`src/rtl/dds_ctrl_pkg.sv`:
```
// Shared definitions for the DDS sweep controller.
// Holds the controller state encodings, the default datapath widths and the
// tuning word that silences the DDS output.
package dds_ctrl_pkg;

    localparam int DEF_PHASE_W = 32;
    localparam int DEF_DWELL_W = 16;
    localparam int DEF_CNT_W   = 12;

    localparam logic [1:0] ST_IDLE   = 2'd0;
    localparam logic [1:0] ST_RUN    = 2'd1;
    localparam logic [1:0] ST_FINISH = 2'd2;

    typedef enum logic [1:0] {
        IDLE   = ST_IDLE,
        RUN    = ST_RUN,
        FINISH = ST_FINISH
    } state_t;

    localparam logic [DEF_PHASE_W-1:0] SILENCE_WORD = '0;

endpackage

```
`src/rtl/dds_dwell_timer.sv`:
```
// Per-tone dwell timer: a loadable down-counter that stops at zero.
// Ports:
//   clk, rst     system clock, synchronous active-low reset
//   load         load load_val into the counter (has priority over counting)
//   load_val     reload value, i.e. dwell length minus one
//   enable       count down while non-zero; qualifies expire
//   expire       high when enabled and the count has reached zero
module dds_dwell_timer
    import dds_ctrl_pkg::*;
#(
    parameter int W = DEF_DWELL_W
) (
    input  logic         clk,
    input  logic         rst,
    input  logic         load,
    input  logic [W-1:0] load_val,
    input  logic         enable,
    output logic         expire
);

    logic [W-1:0] count;

    always_ff @(posedge clk) begin
        if (!rst) begin
            count <= '0;
        end else if (load) begin
            count <= load_val;
        end else if (enable && (count != '0)) begin
            count <= count - W'(1);
        end
    end

    assign expire = enable && (count == '0);

endmodule

```
`src/rtl/dds_sweep_ctrl.sv`:
```
// Linear frequency sweep sequencer for the phase-accumulator DDS.
// Steps the tuning word from a start word by a signed step for steps+1 tones,
// holding each tone for a fixed dwell, and gates the OOK enable meanwhile.
// Ports:
//   clk, rst          system clock, synchronous active-low reset
//   start, abort      sweep request (IDLE only) / level-sensitive abort
//   cfg_*             sweep configuration, captured when a sweep starts
//   freq_word         tuning word to the accumulator adder
//   tw_load           pulse in the first cycle of each new tuning word
//   ook_en, busy      high while the sweep runs
//   tone_idx          index of the tone being output
//   done              one-cycle pulse on normal completion
//
// state  | meaning
// IDLE   | silent, waiting for start
// RUN    | presenting tones, dwell timer running
// FINISH | one-cycle done pulse, outputs silent
module dds_sweep_ctrl
    import dds_ctrl_pkg::*;
#(
    parameter int PHASE_W = DEF_PHASE_W,
    parameter int DWELL_W = DEF_DWELL_W,
    parameter int CNT_W   = DEF_CNT_W
) (
    input  logic               clk,
    input  logic               rst,
    input  logic               start,
    input  logic               abort,
    input  logic [PHASE_W-1:0] cfg_start_word,
    input  logic [PHASE_W-1:0] cfg_step,
    input  logic [CNT_W-1:0]   cfg_steps,
    input  logic [DWELL_W-1:0] cfg_dwell,
    input  logic               cfg_loop,
    output logic [PHASE_W-1:0] freq_word,
    output logic               tw_load,
    output logic               ook_en,
    output logic [CNT_W-1:0]   tone_idx,
    output logic               busy,
    output logic               done
);

    state_t state_q, state_d;

    logic [PHASE_W-1:0] start_q, step_q;
    logic [CNT_W-1:0]   steps_q;
    logic [DWELL_W-1:0] reload_q;
    logic               loop_q;

    logic [PHASE_W-1:0] freq_q, freq_d;
    logic [CNT_W-1:0]   idx_q, idx_d;
    logic               tw_q, tw_d;
    logic               ook_q, ook_d;
    logic               busy_q, busy_d;
    logic               done_q, done_d;

    logic               accept;
    logic               tmr_load;
    logic [DWELL_W-1:0] tmr_val;
    logic [DWELL_W-1:0] cfg_reload;
    logic               expire;

    // A dwell of zero behaves as one cycle, so both map to a reload of zero.
    assign cfg_reload = (cfg_dwell == '0) ? '0 : cfg_dwell - DWELL_W'(1);

    dds_dwell_timer #(.W(DWELL_W)) u_dwell_timer (
        .clk      (clk),
        .rst      (rst),
        .load     (tmr_load),
        .load_val (tmr_val),
        .enable   (state_q == RUN),
        .expire   (expire)
    );

    always_ff @(posedge clk) begin
        if (!rst) begin
            state_q <= IDLE;
            freq_q  <= SILENCE_WORD;
            idx_q   <= '0;
            tw_q    <= 1'b0;
            ook_q   <= 1'b0;
            busy_q  <= 1'b0;
            done_q  <= 1'b0;
        end else begin
            state_q <= state_d;
            freq_q  <= freq_d;
            idx_q   <= idx_d;
            tw_q    <= tw_d;
            ook_q   <= ook_d;
            busy_q  <= busy_d;
            done_q  <= done_d;
        end
    end

    always_ff @(posedge clk) begin
        if (!rst) begin
            start_q  <= '0;
            step_q   <= '0;
            steps_q  <= '0;
            reload_q <= '0;
            loop_q   <= 1'b0;
        end else if (accept) begin
            start_q  <= cfg_start_word;
            step_q   <= cfg_step;
            steps_q  <= cfg_steps;
            reload_q <= cfg_reload;
            loop_q   <= cfg_loop;
        end
    end

    always_comb begin
        state_d  = state_q;
        freq_d   = freq_q;
        idx_d    = idx_q;
        tw_d     = 1'b0;
        ook_d    = ook_q;
        busy_d   = busy_q;
        done_d   = 1'b0;
        accept   = 1'b0;
        tmr_load = 1'b0;
        tmr_val  = reload_q;

        case (state_q)
            IDLE: begin
                if (start && !abort) begin
                    accept   = 1'b1;
                    state_d  = RUN;
                    freq_d   = cfg_start_word;
                    idx_d    = '0;
                    tw_d     = 1'b1;
                    ook_d    = 1'b1;
                    busy_d   = 1'b1;
                    tmr_load = 1'b1;
                    tmr_val  = cfg_reload;
                end
            end
            RUN: begin
                // Abort is checked first so it wins over a coincident expiry.
                if (abort) begin
                    state_d = IDLE;
                    freq_d  = SILENCE_WORD;
                    idx_d   = '0;
                    ook_d   = 1'b0;
                    busy_d  = 1'b0;
                end else if (expire) begin
                    if (idx_q != steps_q) begin
                        freq_d   = freq_q + step_q;
                        idx_d    = idx_q + CNT_W'(1);
                        tw_d     = 1'b1;
                        tmr_load = 1'b1;
                    end else if (loop_q) begin
                        freq_d   = start_q;
                        idx_d    = '0;
                        tw_d     = 1'b1;
                        tmr_load = 1'b1;
                    end else begin
                        state_d = FINISH;
                        freq_d  = SILENCE_WORD;
                        idx_d   = '0;
                        ook_d   = 1'b0;
                        busy_d  = 1'b0;
                        done_d  = 1'b1;
                    end
                end
            end
            FINISH: begin
                state_d = IDLE;
            end
            default: begin
                state_d = IDLE;
                freq_d  = SILENCE_WORD;
                idx_d   = '0;
                ook_d   = 1'b0;
                busy_d  = 1'b0;
            end
        endcase
    end

    assign freq_word = freq_q;
    assign tw_load   = tw_q;
    assign ook_en    = ook_q;
    assign tone_idx  = idx_q;
    assign busy      = busy_q;
    assign done      = done_q;

endmodule

```
`config.mk`:
```
export PLATFORM = asap7
export DESIGN_NAME = dds_sweep_ctrl
export DESIGN_NICKNAME = d
export VERILOG_FILES = /design/src/rtl/dds_ctrl_pkg.sv /design/src/rtl/dds_dwell_timer.sv /design/src/rtl/dds_sweep_ctrl.sv
export SDC_FILE = /design/constraint.sdc
export NUM_CORES = 1
export LEC_CHECK = 0
export BUFFER_PORTS_ARGS = -buffer_cell BUFx2_ASAP7_75t_R
export CAP_MARGIN = 20
export CORE_ASPECT_RATIO = 1.1
export CORE_MARGIN = 2
export CORE_UTILIZATION = 31
export CORNER = TC
export DETAILED_ROUTE_END_ITERATION = 8
export SLEW_MARGIN = 25
export SYNTH_ARGS = -nofsm -noshare
export SYNTH_HDL_FRONTEND = slang
export SYNTH_SLANG_ARGS = --single-unit
```
`constraint.sdc`:
```
# times in ps, capacitances in fF
create_clock -name clk -period 570 [get_ports clk]
set_input_delay 114 -clock clk [delete_from_list [all_inputs] [get_ports clk]]
set_output_delay 114 -clock clk [all_outputs]
set_load 10 [all_outputs]
```
==> impl_results.md, run 1 <==
* CTS buffer count at 17
* Slew HR at 33.8%
* Arr. time, crit path at 524 ps
* R2R Setup Slk at approximately 110 ps
* Pin count of the biggest net entering global routing at 99
* CP Cell Sequence: XOR2x2 -> OR4x1 -> OR3x1 -> INVx2 -> AND3x1 -> BUFx6f -> AO221x1 -> OA21x2 -> OA21x2
* RR Startpoint: tone_idx[1]$_SDFFE_PN0P_
* Core box area at 459 um^2
* Hold Crit Class: register to register
* Reg2reg path depth at 9
* Vias in the first global route at 9916
* Yosys cell types at 40
* Switch Pwr at around 310 uW
* Fill cell count at 2192
* Crit Path Max Fanout at 16
* Post-CTS Hold Buffers at 0
* Clk sink count at 158
* Startpoint types: register
* Final Max Tran Viols at 0
* # Post-CTS Setup Buffers at 0
* Outcome: complete, no violations
* Crit-path slowest cell: AND3x1
* CTS Root Cell: BUFx8
* Sw frac at between 20 and 30%
* Yosys reg bits at 158
* Post-Route WL at 3.74 mm
* GRT Total Usage at 6.77%
* Post-route cell area at 163 um^2
* Routability cong. at 0.553
* CP max stage delay at 73 ps
* RSZ-0062 raised after global routing: no
* Finish-stage setup viols at 0
* Final worst path period need at 459 ps
* PostCTS Resize Cnt at 0
* Slew @ Worst Pin at 212 ps
* Power share of the combinational group at 23.7%
* Yosys warnings at 1
* H-Tree Depth at 4
* DRT antenna net count at 0
* Layout net count at ~1300
* Die X at 24.5 um
* Area post-placement at 155 um^2
* CP dominant cell by count: OA21x2
* Int Pwr at 733 uW
* Critical Path Start: tone_idx[1]$_SDFFE_PN0P_
* IO Port Bufs at 144
* First-pass iteration count of the detailed router at 7
* Die Area at ~650 um^2
* Fmax at 2180 MHz
* Worst Setup End Kind: register
* Residual DRC count at 0
* # rows at just over 80
* Area occupied by multi-input gates at 88.2 um^2
* TNS Setup at 0 ps
* Final hold violations at 0
* First-pass GRT wire length at roughly 5.6 mm
* Req. time, crit path at 635 ps
* Initial core utilization at 31.3%
* Period utilization at between 80% and 90%
* CP Buf/Inv Count at 2
* Via/cell ratio at between 7 and 8
* Crit path depth at 9
* Mapped Cells at 1121
* WL/cell at 2.66 um
* CP endpoint: freq_word[21]$_SDFFE_PN0P_
* GRT Residual Overflow at 0
* Kind of critical path: register to register
* Clock network fraction of total power at between 30% and 40%
* Via count at 10600
* Power Dens Cells at ~6400 mW/mm^2
* Cell Area, Synth at 144 um^2
* Flop pwr share at 37.2%
* Reg2reg end: freq_word[21]$_SDFFE_PN0P_
* VDD IR-drop max at 0.00248 V
* HP Start: reload_q[7]$_SDFFE_PN0P_
* Seq/Total Area, Yosys at 32.1%
* Final HPWL DP at 2.76 mm
* # diodes at 0
* Clk Latency, worst-skew pair at 81 ps
* Clk pin slew, worst setup/hold paths at 15 ps
* Max Cap Viol at 0
* Worst path top cell family by delay: simple AND/OR/NAND/NOR gates
* Longest Clk Path Bufs at 2
* Syn nets at 1219
* First DRT Iteration DRCs at 256
* Fraction of layout cells with a size suffix above 1 at 49.2%
* Seq. cell area at 46.1 um^2
* Clock Skew at 7.00 ps
* CTS tree: built
* Leakage at about 0.15 uW
* # IOs at 145
* Die Y at 26.6 um
* Avg Inst Size Synth at roughly 0.13 um^2
* Area growth syn-to-layout at 13.5%
[cells by family after synthesis]
family                   synth area share (%)
AND/OR/NAND/NOR                          22.0
AO/OA/AOI/OAI                            27.8
buffers and inverters                    6.54
flip-flops                               32.1
XOR/XNOR                                 9.04
adder cells (fa/ha/maj)                  2.52
[worst min-delay path by stage]
stage | to | slack (ps) | cells past startpoint
3_5_place_dp | reload_q[9]$_SDFFE_PN0P_ | 65 | 2
4_1_cts | steps_q[2]$_SDFFE_PN0P_ | 60 | 2
3_3_place_gp | reload_q[9]$_SDFFE_PN0P_ | 66 | 2
5_1_grt | steps_q[6]$_SDFFE_PN0P_ | 60 | 2
6_report | u_dwell_timer.count[7]$_SDFFE_PN0P_ | 63 | 2
2_1_floorplan | reload_q[9]$_SDFFE_PN0P_ | 64 | 2
[power by group through the flow]
stage	sequential, uW	combinational, uW	clock (uW)
floorplan	392	210	0
global placement	397	246	0
detailed placement	397	247	0
CTS	388	248	413
global route	389	260	424
finish	388	247	409
[layout by cell type (no fill, tap or decap), types with 3 or more instances in the layout]
| cell type | synthesis | final |
|---|---|---|
| AO222x2 | 4 | 4 |
| MAJx2 | 26 | 26 |
| AOI211x1 | 4 | 4 |
| OR5x1 | 4 | 4 |
| INVx3 | 0 | 4 |
| XOR2x2 | 52 | 52 |
| AND4x1 | 14 | 14 |
| AND5x1 | 8 | 8 |
| OAI22x1 | 13 | 13 |
| BUFx3 | 2 | 8 |
| AOI21x1 | 17 | 17 |
| OA211x2 | 109 | 109 |
| OA22x2 | 4 | 4 |
| BUFx6f | 1 | 3 |
| INVx1 | 103 | 103 |
| AO21x1 | 41 | 41 |
| AND2x2 | 59 | 59 |
| NAND3x1 | 4 | 4 |
| XNOR2x2 | 29 | 29 |
| BUFx4f | 0 | 3 |
| BUFx24 | 0 | 3 |
| NOR3x1 | 4 | 4 |
| NOR2x1 | 21 | 21 |
| DFFHQNx1 | 158 | 158 |
| AO22x1 | 6 | 6 |
| AND3x1 | 38 | 38 |
| OR4x1 | 12 | 12 |
| BUFx16f | 0 | 16 |
| AO221x1 | 28 | 28 |
| NAND2x1 | 92 | 92 |
| OR3x1 | 31 | 31 |
| OAI21x1 | 27 | 27 |
| INVx6 | 0 | 3 |
| OR2x2 | 58 | 58 |
| OA21x2 | 73 | 73 |
| OA31x2 | 3 | 3 |
| AO32x1 | 5 | 4 |
| BUFx2 | 62 | 144 |
[sequential cells by signal, indices dropped and copies added, names as in the netlist]
name                 flops
tw_load                  1
step_q                  32
reload_q                16
done                     1
state_q                  2
start_q                 32
freq_word               32
tone_idx                12
steps_q                 12
busy                     1
u_dwell_timer.count     16
loop_q                   1
[synth_stat cells]
library cell	number	share of area (%)
AOI211x1	4	0.49
AO211x2	2	0.32
OA222x2	2	0.24
DFFHQNx1	158	32
OAI22x1	13	1.3
INVx2	1	0.041
OR4x1	12	0.85
AO22x1	6	0.55
OA21x2	73	5.2
OR2x2	58	3.5
NOR2x1	21	1.3
AOI21x1	17	1.4
OA22x2	4	0.41
NAND3x1	4	0.45
OA31x2	3	0.46
BUFx2	62	3.1
AOI22x1	1	0.10
FAx1	1	0.14
OR5x1	4	0.32
XNOR2x2	29	3.2
INVx1	103	3.1
BUFx3	2	0.12
AND3x1	38	2.3
AO22x2	1	0.10
AO221x1	28	2.8
AO21x1	41	2.5
OAI21x1	27	2.2
MAJx2	26	2.4
NOR3x1	4	0.45
OR3x1	31	1.9
OA211x2	109	8.8
AO222x2	4	0.49
NAND2x2	1	0.10
AO32x1	5	0.41
AND5x1	8	0.65
XOR2x2	52	5.8
AND4x1	14	0.99
AND2x2	59	3.6
NAND2x1	92	5.6
BUFx6f	1	0.10
[stage by stage]
step	total power (uW)	hold slack (ps)	setup WS (ps)	util [%]	std cells
floorplan	602	64.4	110	-	1121
finish	1040	62.8	111	35.6	1409
CTS	1050	60.3	113	35.5	1408
detailed placement	644	65.3	90.4	33.9	1376
global route	1070	59.6	93.6	35.6	1409
global placement	644	66.1	93.7	33.9	1376
[worst reg2reg max path: stages (launching register included)]
cell	delay [ps]
DFFHQNx1	70
XOR2x2	39
OR4x1	37
OR3x1	57
INVx2	42
AND3x1	74
BUFx6f	42
AO221x1	39
OA21x2	23
OA21x2	22
[cell type report]
class / count / area share (%)
well taps: 166 / 2.97
multi-input cells: 794 / 54.1
clock inverters: 9 / 0.518
clock buffers: 23 / 4.05
flip-flops and latches: 158 / 28.2
inverters: 104 / 2.80
repair buffers: 155 / 7.35
[per-layer routing]
layer  GRT usage (%)  vias to the layer above  routed length [um]
M1                 -                     4179                   -
M2              14.5                     5837                1470
M3              12.9                      469                1700
M4              2.95                      102                 334
M5              2.88                        2                 238
M6                 0                        0                   0
M7                 0                        -                   0
(Power assumes the default switching activity.)
==> run 2, diff against run 1 <==
==> constraint.sdc (replaced) <==
# times in ps, capacitances in fF
create_clock -name clk -period 460 [get_ports clk]
set_input_delay 92 -clock clk [delete_from_list [all_inputs] [get_ports clk]]
set_output_delay 92 -clock clk [all_outputs]
set_load 10 [all_outputs]
==> impl_results.md, run 2 (synthesis gave the netlist of run 1 again) <==
* Outcome: complete, no violations
* Routability cong. at 0.556
* Via/cell ratio at 7.51
* Kind of critical path: register to register
* Slew HR at 49.9%
* Residual DRC count at 0
* Worst hold stages at 2
* CTS Root Cell: BUFx8
* Power Dens Cells at 7970 mW/mm^2
* Worst Setup End Kind: register
* Req. time, crit path at 531 ps
* RSZ-0062 raised after global routing: no
* Die Area at 652 um^2
* Post-CTS Hold Buffers at 0
* Clk pin slew, worst setup/hold paths at 14 ps
* Final HPWL DP at 2.81 mm
* Pin count of the biggest net entering global routing at 67
* H-Tree Depth at 4
* Fraction of layout cells with a size suffix above 1 at 49.8%
* Period utilization at between 90% and 100%
* Area growth syn-to-layout at 14.8%
* GRT Total Usage at 6.78%
* GRT Residual Overflow at 0
* Finish-stage setup viols at 0
* Post-Route WL at 3.73 mm
* Startpoint types: register
* CTS buffer count at 17
* Commonest non-fill, non-tap cell in the layout: DFFHQNx1
* TNS Setup at 0 ps
* # rows at 83
* # Post-CTS Setup Buffers at 0
* Max Cap Viol at 0
* CTS tree: built
* Via count at 10700
* Core box area at around 460 um^2
* VDD IR-drop max at 0.00331 V
* Longest Clk Path Bufs at 2
* Layout net count at 1341
* # diodes at 0
* Leakage at ~0.15 uW
* IO Port Bufs at 144
* Crit Path Max Fanout at 24
* Final Core Density at between 30% and 40%
* First DRT Iteration DRCs at 200
* Die X at 24.5 um
* Fmax at around 2400 MHz
* DRT antenna net count at 0
* Final hold violations at 0
* Most frequent cells in the layout: DFFHQNx1 (158), BUFx2 (143), OA211x2 (109)
* Slew @ Worst Pin at 160 ps
* Clk sink count at around 160
* Hold Crit Class: input pin to register
* WL/cell at 2.62 um
* PostCTS Resize Cnt at 0
* Final worst path period need at 416 ps
* First-pass iteration count of the detailed router at 4
* Clock Skew at 8.96 ps
* Vias in the first global route at 9886
* Final Max Tran Viols at 0
* First-pass GRT wire length at between 5 and 6 mm
* Die Y at roughly 27 um
* Reg2reg path depth at 8
* Initial core utilization at 31.3%
* Arr. time, crit path at 486 ps
* # IOs at 145
* Clk Latency, worst-skew pair at approximately 83 ps
run 2: cell count changes in the layout (fill, tap and decap cells not counted):
cell and change:
BUFx2 -1, CKINVDCx5p33 +2, INVx5 +3, BUFx24 -1
BUFx3 +10, BUFx4f -2, BUFx6f +3, INVx3 -3
INVx6 -1, BUFx10 +3
run 2: worst paths after layout:
check | start | to | slack, ps
setup / recovery | tone_idx[7]$_SDFFE_PN0P_ | freq_word[4]$_SDFFE_PN0P_ | 44
hold / removal | cfg_step[16] | step_q[16]$_SDFFE_PN0P_ | 42
setup reg to reg | tone_idx[7]$_SDFFE_PN0P_ | freq_word[4]$_SDFFE_PN0P_ | 44
hold reg to reg | reload_q[11]$_SDFFE_PN0P_ | u_dwell_timer.count[11]$_SDFFE_PN0P_ | 65
run 2: final cells by class:
type | instances | area (um^2)
fill | 2231 | 294
tap | 166 | 4.84
sequential | 158 | 46.1
multi-input combinational | 794 | 88.2
clock buffer | 22 | 6.71
clock inverter | 10 | 1.46
inverter | 104 | 4.56
timing repair buffer | 168 | 13.1
run 2: metrics by stage:
step	std cells	setup WS (ps)	cell area (um^2)	hold slack, ps	total power, uW
2_1_floorplan	1121	21.7	144	64.4	746
3_3_place_gp	1390	43.1	157	66.1	801
3_5_place_dp	1390	39.7	157	65.8	802
4_1_cts	1422	46.0	165	37.6	1320
5_1_grt	1422	34.1	165	36.5	1350
6_report	1422	44.5	165	42.3	1310
run 2: worst max-delay path, cell delays in order (launching register included):
cell and delay [ps]:
DFFHQNx1 67, XOR2x2 37, OR4x1 38, OR3x1 48, AND2x2 66, BUFx3 51, AO21x1 28, AO221x1 30
OA211x2 36
run 2: report_power, final:
part | leakage (uW) | total, uW | internal [uW] | switching [uW]
combinational | 0.105 | 309 | 147 | 162
clock | 0.0119 | 525 | 324 | 200
sequential | 0.0354 | 481 | 449 | 31.5
total | 0.152 | 1310 | 921 | 394
run 2: routing by layer:
layer / GRT usage (%) / vias to the layer above / wire [um]
M1: - / 4205 / -
M2: 14.6 / 5869 / 1470
M3: 12.7 / 505 / 1680
M4: 2.86 / 107 / 340
M5: 3.02 / 0 / 234
M6: 0 / 0 / 0
M7: 0 / - / 0
==> run 3, diff against run 2 <==
--- a/config.mk
+++ b/config.mk
@@ -11,6 +11,7 @@
 export CORE_MARGIN = 2
 export CORE_UTILIZATION = 31
 export CORNER = TC
+export CTS_BUF_LIST = BUFx16f_ASAP7_75t_R
 export DETAILED_ROUTE_END_ITERATION = 8
 export SLEW_MARGIN = 25
 export SYNTH_ARGS = -nofsm -noshare
==> impl_results.md, run 3 (synthesis gave the netlist of run 1 again) <==
* Outcome: complete, no violations
* Inst Count DP at 1390
* Fill cell count at 2236
* RSZ-0062 raised after global routing: no
* Area post-placement at 157 um^2
* GRT Residual Overflow at 0
* Fraction of layout cells with a size suffix above 1 at about half
* CTS tree: built
* Reg2reg path depth at 8
* Final Max Tran Viols at 0
* Layout net count at 1341
* Slew HR at 51.0%
* Longest Clk Path Bufs at 2
* Switch Pwr at 394 uW
* # rows at 83
* Pin count of the biggest net entering global routing at 67
* CP Cell Sequence: XOR2x2 -> OR4x1 -> OR3x1 -> AND2x2 -> BUFx3 -> AO21x1 -> AO221x1 -> OA211x2
* PostCTS Resize Cnt at 0
* Clock network fraction of total power at between 30% and 40%
* Clk Latency, worst-skew pair at 65 ps
* WL/cell at approximately 2.6 um
* Die X at 24.5 um
* # diodes at 0
* Most frequent cells in the layout: DFFHQNx1 (158), BUFx2 (143), OA211x2 (109)
* Req. time, crit path at 512 ps
* Residual DRC count at 0
* Int Pwr at 894 uW
* Arr. time, crit path at between 400 and 500 ps
* Slew @ Worst Pin at 157 ps
* Sw frac at 30.6%
* M2 wire length at ~1.5 mm
* # IOs at roughly 150
* Final Core Density at 35.9%
* Post-Route WL at 3.73 mm
* HP Start: cfg_step[16]
* DR WL M4 at roughly 340 um
* Power Dens Cells at 7830 mW/mm^2
* First-pass GRT wire length at 5.57 mm
* Routability cong. at 0.556
* Crit Path Max Fanout at 24
* # Post-CTS Setup Buffers at 0
* VDD IR-drop max at 0.00329 V
* Die Y at 26.6 um
* Hold Crit Class: input pin to register
* Final hold violations at 0
* Total power draw at 1290 uW
* Leakage at 0.152 uW
* Final HPWL DP at approximately 2.8 mm
* Seq. cell area at 46.1 um^2
* CTS buffer count at 17
* RR Startpoint: tone_idx[7]$_SDFFE_PN0P_
* M3 Wirelength at 1.68 mm
* Reg2reg end: freq_word[4]$_SDFFE_PN0P_
* Startpoint types: register
* DRT antenna net count at 0
* Crit-path slowest cell: DFFHQNx1
* First DRT Iteration DRCs at 241
* Power share of the combinational group at 24.0%
* Worst Setup End Kind: register
* Period utilization at around nine tenths
* Final Instance Count excl. Fillers at 1422
* IO Port Bufs at about 140
* R2R Setup Slk at 47 ps
* Post-CTS Hold Buffers at 0
* Finish-stage setup viols at 0
* Worst hold stages at 2
* Post-route cell area at 165 um^2
* Via/cell ratio at 7.61
* Vias in the first global route at 9885
* H-Tree Depth at 4
* GRT Total Usage at 6.79%
* Clk pin slew, worst setup/hold paths at 13 ps
* Final worst path period need at 413 ps
* Max Cap Viol at 0
* Fmax at 2420 MHz
* Flop pwr share at 37.4%
* Clk sink count at around 160
* Core box area at 459 um^2
* Initial core utilization at 31.3%
* Die Area at 652 um^2
* Via count at 10800
* Kind of critical path: register to register
* TNS Setup at 0 ps
* Clock Skew at 9.04 ps
* Commonest non-fill, non-tap cell in the layout: DFFHQNx1
* Worst Hold End: step_q[16]$_SDFFE_PN0P_
* First-pass iteration count of the detailed router at 5
* Area occupied by multi-input gates at 88.2 um^2
* Area growth syn-to-layout at 14.5%
* CTS Root Cell: BUFx16f
* CP max stage delay at 67 ps
==> run 3: cell count changes in the layout (fill, tap and decap cells not counted) <==
cell / delta
BUFx10: -2
BUFx8: -1
INVx2: +3
BUFx16f: +3
BUFx4f: -1
BUFx24: -2
==> run 3: power by group through the flow <==
stage | registers (uW) | clock network [uW] | logic [uW]
after CTS | 482 | 503 | 311
final | 481 | 497 | 309
after global routing | 483 | 518 | 324
after floorplan | 486 | 0 | 260
after detailed placement | 492 | 0 | 310
after global placement | 492 | 0 | 309
==> run 3: worst max-delay path by stage <==
| stage | end | cells past startpoint | slack (ps) | start |
|---|---|---|---|---|
| finish | freq_word[4]$_SDFFE_PN0P_ | 8 | 47 | tone_idx[7]$_SDFFE_PN0P_ |
| global route | freq_word[4]$_SDFFE_PN0P_ | 8 | 35 | tone_idx[7]$_SDFFE_PN0P_ |
| CTS | freq_word[4]$_SDFFE_PN0P_ | 8 | 47 | tone_idx[7]$_SDFFE_PN0P_ |
| detailed placement | u_dwell_timer.count[12]$_SDFFE_PN0P_ | 10 | 40 | cfg_dwell[3] |
| global placement | u_dwell_timer.count[12]$_SDFFE_PN0P_ | 10 | 43 | cfg_dwell[3] |
| floorplan | u_dwell_timer.count[0]$_SDFFE_PN0P_ | 10 | 22 | cfg_dwell[4] |
==> run 3: final cells by class <==
class	instances	area share, %
Timing Repair Buffer	168	7.95
Inverter	104	2.77
Multi-Input combinational cell	794	53.6
Clock inverter	13	0.993
Tap cell	166	2.94
Sequential cell	158	28.0
Clock buffer	19	3.70
==> run 3: worst max-delay path, delay by kind of cell (launching register included) <==
kind	cells	cell delay, ps
AOI/OAI and AO/OA	3	94
DFF	1	67
buffers and inverters	1	50
xor gates and xnor gates	1	37
and+or+nand+nor	3	151
==> run 3: per-layer routing <==
| layer | global-route usage (%) | share of wire, % | vias to the layer above |
|---|---|---|---|
| M7 | 0 | 0 | - |
| M6 | 0 | 0 | 0 |
| M5 | 3.04 | 6.3 | 0 |
| M4 | 2.86 | 9.0 | 113 |
| M3 | 12.7 | 45 | 521 |
| M2 | 14.7 | 40 | 5976 |
| M1 | - | - | 4205 |
==> run 3: metrics by stage <==
stage	setup slack (ps)	hold WS (ps)
final	46.7	61.1
after global routing	34.9	56.7
after CTS	46.9	55.6
after detailed placement	39.7	65.8
after global placement	43.1	66.1
after floorplan	21.7	64.4
